<file path="src/rtl/seq_muldiv_unit_pkg.sv">
// Shared definitions for the iterative multiply/divide unit: op codes, FSM states
// and the iteration-counter sizing helper.
package seq_muldiv_unit_pkg;

  typedef enum logic [1:0] {
    OP_MULTU = 2'b00,
    OP_DIVU  = 2'b01,
    OP_MULT  = 2'b10,
    OP_DIV   = 2'b11
  } op_e;

  typedef enum logic [1:0] {
    S_IDLE,
    S_CALC,
    S_FIX,
    S_DONE
  } state_e;

  function automatic int unsigned cnt_width(input int unsigned width);
    return $clog2(width + 1);
  endfunction

endpackage

</file>
<file path="src/rtl/seq_muldiv_unit_if.sv">
// Core-side handshake and operand/result bus of the multiply/divide unit.
interface seq_muldiv_unit_if #(
  parameter int unsigned WIDTH = 32
);
  logic             start;
  logic [1:0]       op;
  logic [WIDTH-1:0] a;
  logic [WIDTH-1:0] b;
  logic             busy;
  logic             done;
  logic             dz;
  logic [WIDTH-1:0] hi;
  logic [WIDTH-1:0] lo;

  modport master (output start, op, a, b, input busy, done, dz, hi, lo);
  modport slave  (input start, op, a, b, output busy, done, dz, hi, lo);
endinterface

</file>
<file path="src/rtl/seq_muldiv_ctrl.sv">
// Sequencer for the multiply/divide unit: IDLE -> CALC (WIDTH cycles) -> FIX -> DONE,
// producing the load/step/fix strobes for the datapath and the busy/done handshake.
module seq_muldiv_ctrl
  import seq_muldiv_unit_pkg::*;
#(
  parameter int unsigned WIDTH = 32
) (
  input  logic clk,
  input  logic reset_n,
  input  logic start,
  output logic busy,
  output logic done,
  output logic load,
  output logic step,
  output logic fix
);

  localparam int unsigned CW = cnt_width(WIDTH);

  state_e        state, state_nx;
  logic [CW-1:0] cnt;
  logic          last;

  assign last = (cnt == CW'(WIDTH - 1));

  always_ff @(posedge clk or negedge reset_n) begin
    if (!reset_n) state <= S_IDLE;
    else          state <= state_nx;
  end

  always_comb begin
    state_nx = state;
    case (state)
      S_IDLE:  if (start) state_nx = S_CALC;
      S_CALC:  if (last)  state_nx = S_FIX;
      S_FIX:   state_nx = S_DONE;
      S_DONE:  state_nx = S_IDLE;
      default: state_nx = S_IDLE;
    endcase
  end

  always_comb begin
    busy = (state == S_CALC) || (state == S_FIX);
    done = (state == S_DONE);
    load = (state == S_IDLE) && start;
    step = (state == S_CALC);
    fix  = (state == S_FIX);
  end

  always_ff @(posedge clk or negedge reset_n) begin
    if (!reset_n)  cnt <= '0;
    else if (load) cnt <= '0;
    else if (step) cnt <= cnt + CW'(1);
  end

endmodule

</file>
<file path="src/rtl/seq_muldiv_unit.sv">
// Iterative one-bit-per-cycle multiply/divide unit (signed and unsigned) for the HI/LO
// path; works on magnitudes and restores signs in a single FIX cycle.
module seq_muldiv_unit
  import seq_muldiv_unit_pkg::*;
#(
  parameter int unsigned WIDTH = 32
) (
  input  logic              clk,
  input  logic              reset_n,
  seq_muldiv_unit_if.slave  bus
);

  logic busy, done, load, step, fix;

  seq_muldiv_ctrl #(.WIDTH(WIDTH)) u_ctrl (
    .clk     (clk),
    .reset_n (reset_n),
    .start   (bus.start),
    .busy    (busy),
    .done    (done),
    .load    (load),
    .step    (step),
    .fix     (fix)
  );

  op_e                op_in, op_q;
  logic               signed_in, div_in, sa, sb;
  logic [WIDTH-1:0]   mag_a, mag_b;
  logic               neg_q, neg_r;
  logic [WIDTH-1:0]   opnd_q;
  logic [2*WIDTH-1:0] acc, acc_step;
  logic [WIDTH:0]     add_sum, shifted;
  logic [WIDTH-1:0]   diff;
  logic               borrow;
  logic               div_q;
  logic [2*WIDTH-1:0] prod;
  logic [WIDTH-1:0]   res_hi, res_lo, hi_q, lo_q;
  logic               res_dz, dz_q;

  always_comb begin
    op_in     = op_e'(bus.op);
    signed_in = (op_in == OP_MULT) || (op_in == OP_DIV);
    div_in    = (op_in == OP_DIVU) || (op_in == OP_DIV);
    sa        = signed_in && bus.a[WIDTH-1];
    sb        = signed_in && bus.b[WIDTH-1];
    mag_a     = sa ? -bus.a : bus.a;
    mag_b     = sb ? -bus.b : bus.b;
  end

  // acc holds {partial product, multiplier} for mult and {remainder, dividend/quotient}
  // for div; the trial subtract is a W+1-bit compare plus a W-bit difference.
  always_comb begin
    div_q   = (op_q == OP_DIVU) || (op_q == OP_DIV);
    add_sum = {1'b0, acc[2*WIDTH-1:WIDTH]} + (acc[0] ? {1'b0, opnd_q} : '0);
    shifted = {acc[2*WIDTH-1:WIDTH], acc[WIDTH-1]};
    borrow  = (shifted < {1'b0, opnd_q});
    diff    = shifted[WIDTH-1:0] - opnd_q;
    if (div_q) acc_step = {(borrow ? shifted[WIDTH-1:0] : diff), acc[WIDTH-2:0], ~borrow};
    else       acc_step = {add_sum, acc[WIDTH-1:1]};
  end

  always_ff @(posedge clk or negedge reset_n) begin
    if (!reset_n) begin
      op_q   <= OP_MULTU;
      neg_q  <= 1'b0;
      neg_r  <= 1'b0;
      opnd_q <= '0;
      acc    <= '0;
    end else if (load) begin
      op_q  <= op_in;
      neg_q <= sa ^ sb;
      neg_r <= sa;
      if (div_in) begin
        acc    <= {{WIDTH{1'b0}}, mag_a};
        opnd_q <= mag_b;
      end else begin
        acc    <= {{WIDTH{1'b0}}, mag_b};
        opnd_q <= mag_a;
      end
    end else if (step) begin
      acc <= acc_step;
    end
  end

  // With a zero divisor every trial succeeds, so the remainder ends up as |a|;
  // re-applying the dividend sign returns a exactly as given.
  always_comb begin
    prod   = neg_q ? -acc : acc;
    res_dz = div_q && (opnd_q == '0);
    if (div_q) begin
      res_lo = res_dz ? '1 : (neg_q ? -acc[WIDTH-1:0] : acc[WIDTH-1:0]);
      res_hi = neg_r ? -acc[2*WIDTH-1:WIDTH] : acc[2*WIDTH-1:WIDTH];
    end else begin
      res_lo = prod[WIDTH-1:0];
      res_hi = prod[2*WIDTH-1:WIDTH];
    end
  end

  always_ff @(posedge clk or negedge reset_n) begin
    if (!reset_n) begin
      hi_q <= '0;
      lo_q <= '0;
      dz_q <= 1'b0;
    end else if (fix) begin
      hi_q <= res_hi;
      lo_q <= res_lo;
      dz_q <= res_dz;
    end
  end

  assign bus.busy = busy;
  assign bus.done = done;
  assign bus.hi   = hi_q;
  assign bus.lo   = lo_q;
  assign bus.dz   = dz_q;

endmodule

</file>
<file path="src/flat_wrapper.sv">
// flat-port wrapper written by rule: the top's interface ports become plain ports
module seq_muldiv_unit_flat import seq_muldiv_unit_pkg::*;
#(
  parameter int unsigned WIDTH = 32
)
  (clk, reset_n, bus_start, bus_op, bus_a, bus_b, bus_busy, bus_done, bus_dz, bus_hi, bus_lo);
  seq_muldiv_unit_if #(.WIDTH(WIDTH)) bus_i ();
  input  logic clk;
  input  logic reset_n;
  input wire logic [$bits(bus_i.start)-1:0] bus_start;
  input wire logic [$bits(bus_i.op)-1:0] bus_op;
  input wire logic [$bits(bus_i.a)-1:0] bus_a;
  input wire logic [$bits(bus_i.b)-1:0] bus_b;
  output wire logic [$bits(bus_i.busy)-1:0] bus_busy;
  output wire logic [$bits(bus_i.done)-1:0] bus_done;
  output wire logic [$bits(bus_i.dz)-1:0] bus_dz;
  output wire logic [$bits(bus_i.hi)-1:0] bus_hi;
  output wire logic [$bits(bus_i.lo)-1:0] bus_lo;
  assign bus_i.start = bus_start;
  assign bus_i.op = bus_op;
  assign bus_i.a = bus_a;
  assign bus_i.b = bus_b;
  assign bus_busy = bus_i.busy;
  assign bus_done = bus_i.done;
  assign bus_dz = bus_i.dz;
  assign bus_hi = bus_i.hi;
  assign bus_lo = bus_i.lo;
  seq_muldiv_unit #(.WIDTH(WIDTH)) u_core (.clk(clk), .reset_n(reset_n), .bus(bus_i));
endmodule
</file>
<file path="config.mk">
export PLATFORM = asap7
export DESIGN_NAME = seq_muldiv_unit_flat
export DESIGN_NICKNAME = d
export VERILOG_FILES = /design/src/rtl/seq_muldiv_unit_pkg.sv /design/src/rtl/seq_muldiv_unit_if.sv /design/src/rtl/seq_muldiv_ctrl.sv /design/src/rtl/seq_muldiv_unit.sv /design/src/flat_wrapper.sv
export SDC_FILE = /design/constraint.sdc
export NUM_CORES = 1
export LEC_CHECK = 0
export BUFFER_PORTS_ARGS = -buffer_cell BUFx2_ASAP7_75t_R
export CELL_PAD_IN_SITES_DETAIL_PLACEMENT = 0
export CELL_PAD_IN_SITES_GLOBAL_PLACEMENT = 1
export CORE_ASPECT_RATIO = 0.75
export CORE_MARGIN = 1
export CORE_UTILIZATION = 30
export CORNER = TC
export DETAILED_ROUTE_END_ITERATION = 16
export GPL_ROUTABILITY_DRIVEN = 1
export GPL_TIMING_DRIVEN = 1
export PLACE_DENSITY = 0.59
export SLEW_MARGIN = 15
export SYNTH_ARGS = -nofsm -noshare
export SYNTH_HDL_FRONTEND = slang
export SYNTH_SLANG_ARGS = --single-unit
</file>
<file path="constraint.sdc">
# times in ps, capacitances in fF
create_clock -name clk -period 1250 [get_ports clk]
set_clock_uncertainty 5 [all_clocks]
set_input_delay 125 -clock clk [delete_from_list [all_inputs] [get_ports clk]]
set_output_delay 125 -clock clk [all_outputs]
set_load 0.5 [all_outputs]
</file>
==> impl_metrics.tcl <==
set metrics [dict create \
    netlist_instances 2150 \
    clkPwrFrac_pct 8.1 \
    wl_per_cell_um 3.548 \
    ant_nets 0 \
    ys_seq_area_share_pct 24.24 \
    grt_util_m2_pct 27.34 \
    wl_m3_mm 3.671 \
    ctsHtreeMaxLevel 4 \
    busiest_layer "M2" \
    die_width_um 36.57 \
    arrival_ps 727 \
    final_cell_mix "263 x AO21x1, 229 x XNOR2x2, 219 x AND2x2" \
    grt_overflow 0 \
    row_count 95 \
    use_m4_pct 5.484 \
    cts_root_buffer "BUFx8" \
    worstMarginPinSlew_ps 249.5 \
    numCtsBuffers 17 \
    syn_avg_cell_area_um2 0.1251 \
    status "finished clean" \
    p_leak_nw 218.0 \
    cellPowerDensity_mw_per_mm2 7729 \
    synth_top_flop_cell "DFFASRHQNx1" \
    drcViolationCount 0 \
    setup_viol 0 \
    worstPathRequired_ps 1322 \
    vdd.ir_drop.worst_mv 2.088 \
    cts_num_sinks 172 \
    io_buffers 135 \
    path_clk_slew_ps 16 \
    p_comb_share_pct 71.6 \
    first_iter_violations 577 \
    m2_length_mm 4.047 \
    grt_max_degree 99 \
    drive_above_1_share_pct 42.04 \
    endpoint_kind "flop" \
    hold_viol_final 0 \
    firstDrtPassIters 4 \
    holdBufCountCts 0 \
    place_hpwl_mm 6.920 \
    route.m4.wl_mm 1.262 \
    ys_types 42 \
    gp_congestion 0.6472 \
    switching_share_pct 44.38 \
    crit_type "flop to flop" \
    async_reset_ff_share_pct 100.0 \
    die_y_um 27.93 \
    ys_warn_count 1 \
    core_um2 885.1 \
    layout.cells.most_common "AO21x1" \
    cts_setup_buffers 0 \
    cap_viol_max_count 0 \
    slew_headroom_pct 22.04 \
    cts_buffer_depth 2 \
    final_nets 2395 \
    grt_usage_pct 10.39 \
    hold_slack_ps 40.10 \
    ios 136 \
    grt_pass1_vias 18908 \
    timing.setup.tns_ps 0 \
    hold_path_class "input port to async pin" \
    viasPerCell 8.682 \
    layout_min_cycle_time_ps 654.9 \
    rsz0062_at_grt "false" \
    clk_latency_ps 94 \
    yosys_register_bits 172 \
    crit_chain "INVx1 -> AO22x1 -> AO222x2 -> AO22x1 -> AO21x1 -> AO221x1 -> NOR2x1 -> AO21x1 -> XNOR2x2 -> AO221x1" \
    critPathMaxFanout 19 \
    syn2layout_area_growth_pct 8.056 \
    power_frac_seq_pct 20.3 \
    dieArea_mm2 0.001022 \
    post-route-period-util_pct 52.39 \
    initial_core_util_pct 30.39 \
    max_freq_ghz 1.527 \
    grt_pass1_wl_mm 12.78 \
    drv_slew 0 \
    antenna_cells 0 \
    cp_slowest_stage_delay_ps 112 \
    cts_resized 0 \
    path_delay_family "compound AO/OA/AOI/OAI gates" \
    use_m3_pct 17.01 \
    cts_tree "done" \
    critical_path_buf_inv_count 1 \
    slowest_stage "DFFASRHQNx1" \
    cp-start-kind "flop" \
    switchingPower_mw 0.9969 \
    finalWirelength_mm 9.133 \
    p_int_mw 1.249 \
    vias 22348 \
    syn_area_um2 269.0 \
]
-- power groups by stage --
| stage | Combinational [mW] | Sequential [mW] | Clock [mW] |
|---|---|---|---|
| after floorplan | 1.47 | 0.327 | 0 |
| after CTS | 1.59 | 0.451 | 0.184 |
| after detailed placement | 1.59 | 0.455 | 0 |
| after global routing | 1.67 | 0.463 | 0.190 |
| final | 1.61 | 0.457 | 0.182 |
| after global placement | 1.59 | 0.453 | 0 |
-- through the flow --
stage | power, mW | std cells | util (%) | area (µm²) | setup WS [ps]
2_1_floorplan | 1.795 | 2321 | - | 276.4 | 596.6
3_3_place_gp | 2.043 | 2542 | 31.92 | 282.5 | 623.0
3_5_place_dp | 2.040 | 2542 | 31.92 | 282.5 | 610.4
4_1_cts | 2.226 | 2573 | 32.79 | 290.2 | 603.6
5_1_grt | 2.318 | 2574 | 32.84 | 290.6 | 573.6
6_report | 2.246 | 2574 | 32.84 | 290.6 | 595.1
-- layout make-up --
cell class                      instances  area, µm²
Clock buffer                           19      5.555
Inverter                              151      6.619
Tie cell                              172      7.523
Fill cell                            4251      594.5
Timing Repair Buffer                  153      11.93
Sequential cell                       172      65.20
Tap cell                              238      6.940
Multi-Input combinational cell       1657      184.7
Clock inverter                         12      2.114
-- cells by family (layout without fill, tap and decap cells) --
kind of cell / after synthesis / in the layout / share of synthesized area [%]
buffers and inverters: 320 / 335 / 7.058
xor gates and xnor gates: 262 / 262 / 15.62
DFF: 172 / 172 / 24.24
and+or+nand+nor: 667 / 667 / 22.61
other: 1 / 172 / 0.01626
adders and majority gates: 35 / 35 / 1.762
AOI/OAI and AO/OA: 693 / 693 / 28.69
-- synth_stat cells, types with 7 or more instances --
master	n	area, µm²
AND5x1	16	1.866
AO22x1	19	2.493
OR5x1	15	1.750
AO221x1	16	2.333
INVx1	151	6.605
OR3x1	57	4.986
AND2x2	219	19.16
AOI21x1	53	6.182
AND3x1	68	5.949
OR4x1	29	2.960
DFFASRHQNx1	172	65.20
MAJx2	33	4.330
AO32x1	32	3.732
XOR2x2	33	5.293
OAI22x1	8	1.166
OAI21x1	25	2.916
OA222x2	10	1.750
BUFx2	165	12.03
AND4x1	41	4.184
OA22x2	7	1.021
OR2x2	65	5.686
OA21x2	135	13.78
AOI211x1	12	2.100
NOR2x1	71	6.211
OA211x2	41	4.782
AO21x1	264	23.09
XNOR2x2	229	36.73
NAND2x1	78	6.823
AOI22x1	46	6.707
-- state kept, by name, summed over array words and instances, names as in the netlist --
| signal | count |
|---|---|
| u_core.bus.hi | 32 |
| u_core.neg_q | 1 |
| u_core.neg_r | 1 |
| u_core.acc | 64 |
| u_core.opnd_q | 32 |
| u_core.u_ctrl.state | 2 |
| u_core.bus.lo | 32 |
| u_core.bus.dz | 1 |
| u_core.op_q | 1 |
| u_core.u_ctrl.cnt | 6 |
-- routing by layer --
layer,vias up,part of all wire (%)
M4,161,14
M3,1576,40
M2,12893,44
M6,0,0.077
M7,-,0
M1,7705,-
M5,13,1.6
-- final timing paths --
path | start | to | slack, ps | cells after the start
min reg2reg | u_core.bus.lo[14]$_DFFE_PN0P_ | u_core.bus.lo[14]$_DFFE_PN0P_ | 52 | 1
min | reset_n | u_core.acc[12]$_DFFE_PN0P_ | 40 | 1
min in group clk | u_core.bus.lo[14]$_DFFE_PN0P_ | u_core.bus.lo[14]$_DFFE_PN0P_ | 52 | 1
max in group asynchronous | reset_n | u_core.bus.hi[6]$_DFFE_PN0P_ | 999 | 2
max | u_core.acc[40]$_DFFE_PN0P_ | u_core.acc[62]$_DFFE_PN0P_ | 595 | 10
max reg2reg | u_core.acc[40]$_DFFE_PN0P_ | u_core.acc[62]$_DFFE_PN0P_ | 595 | 10
Power figures use the tool's default switching activity.
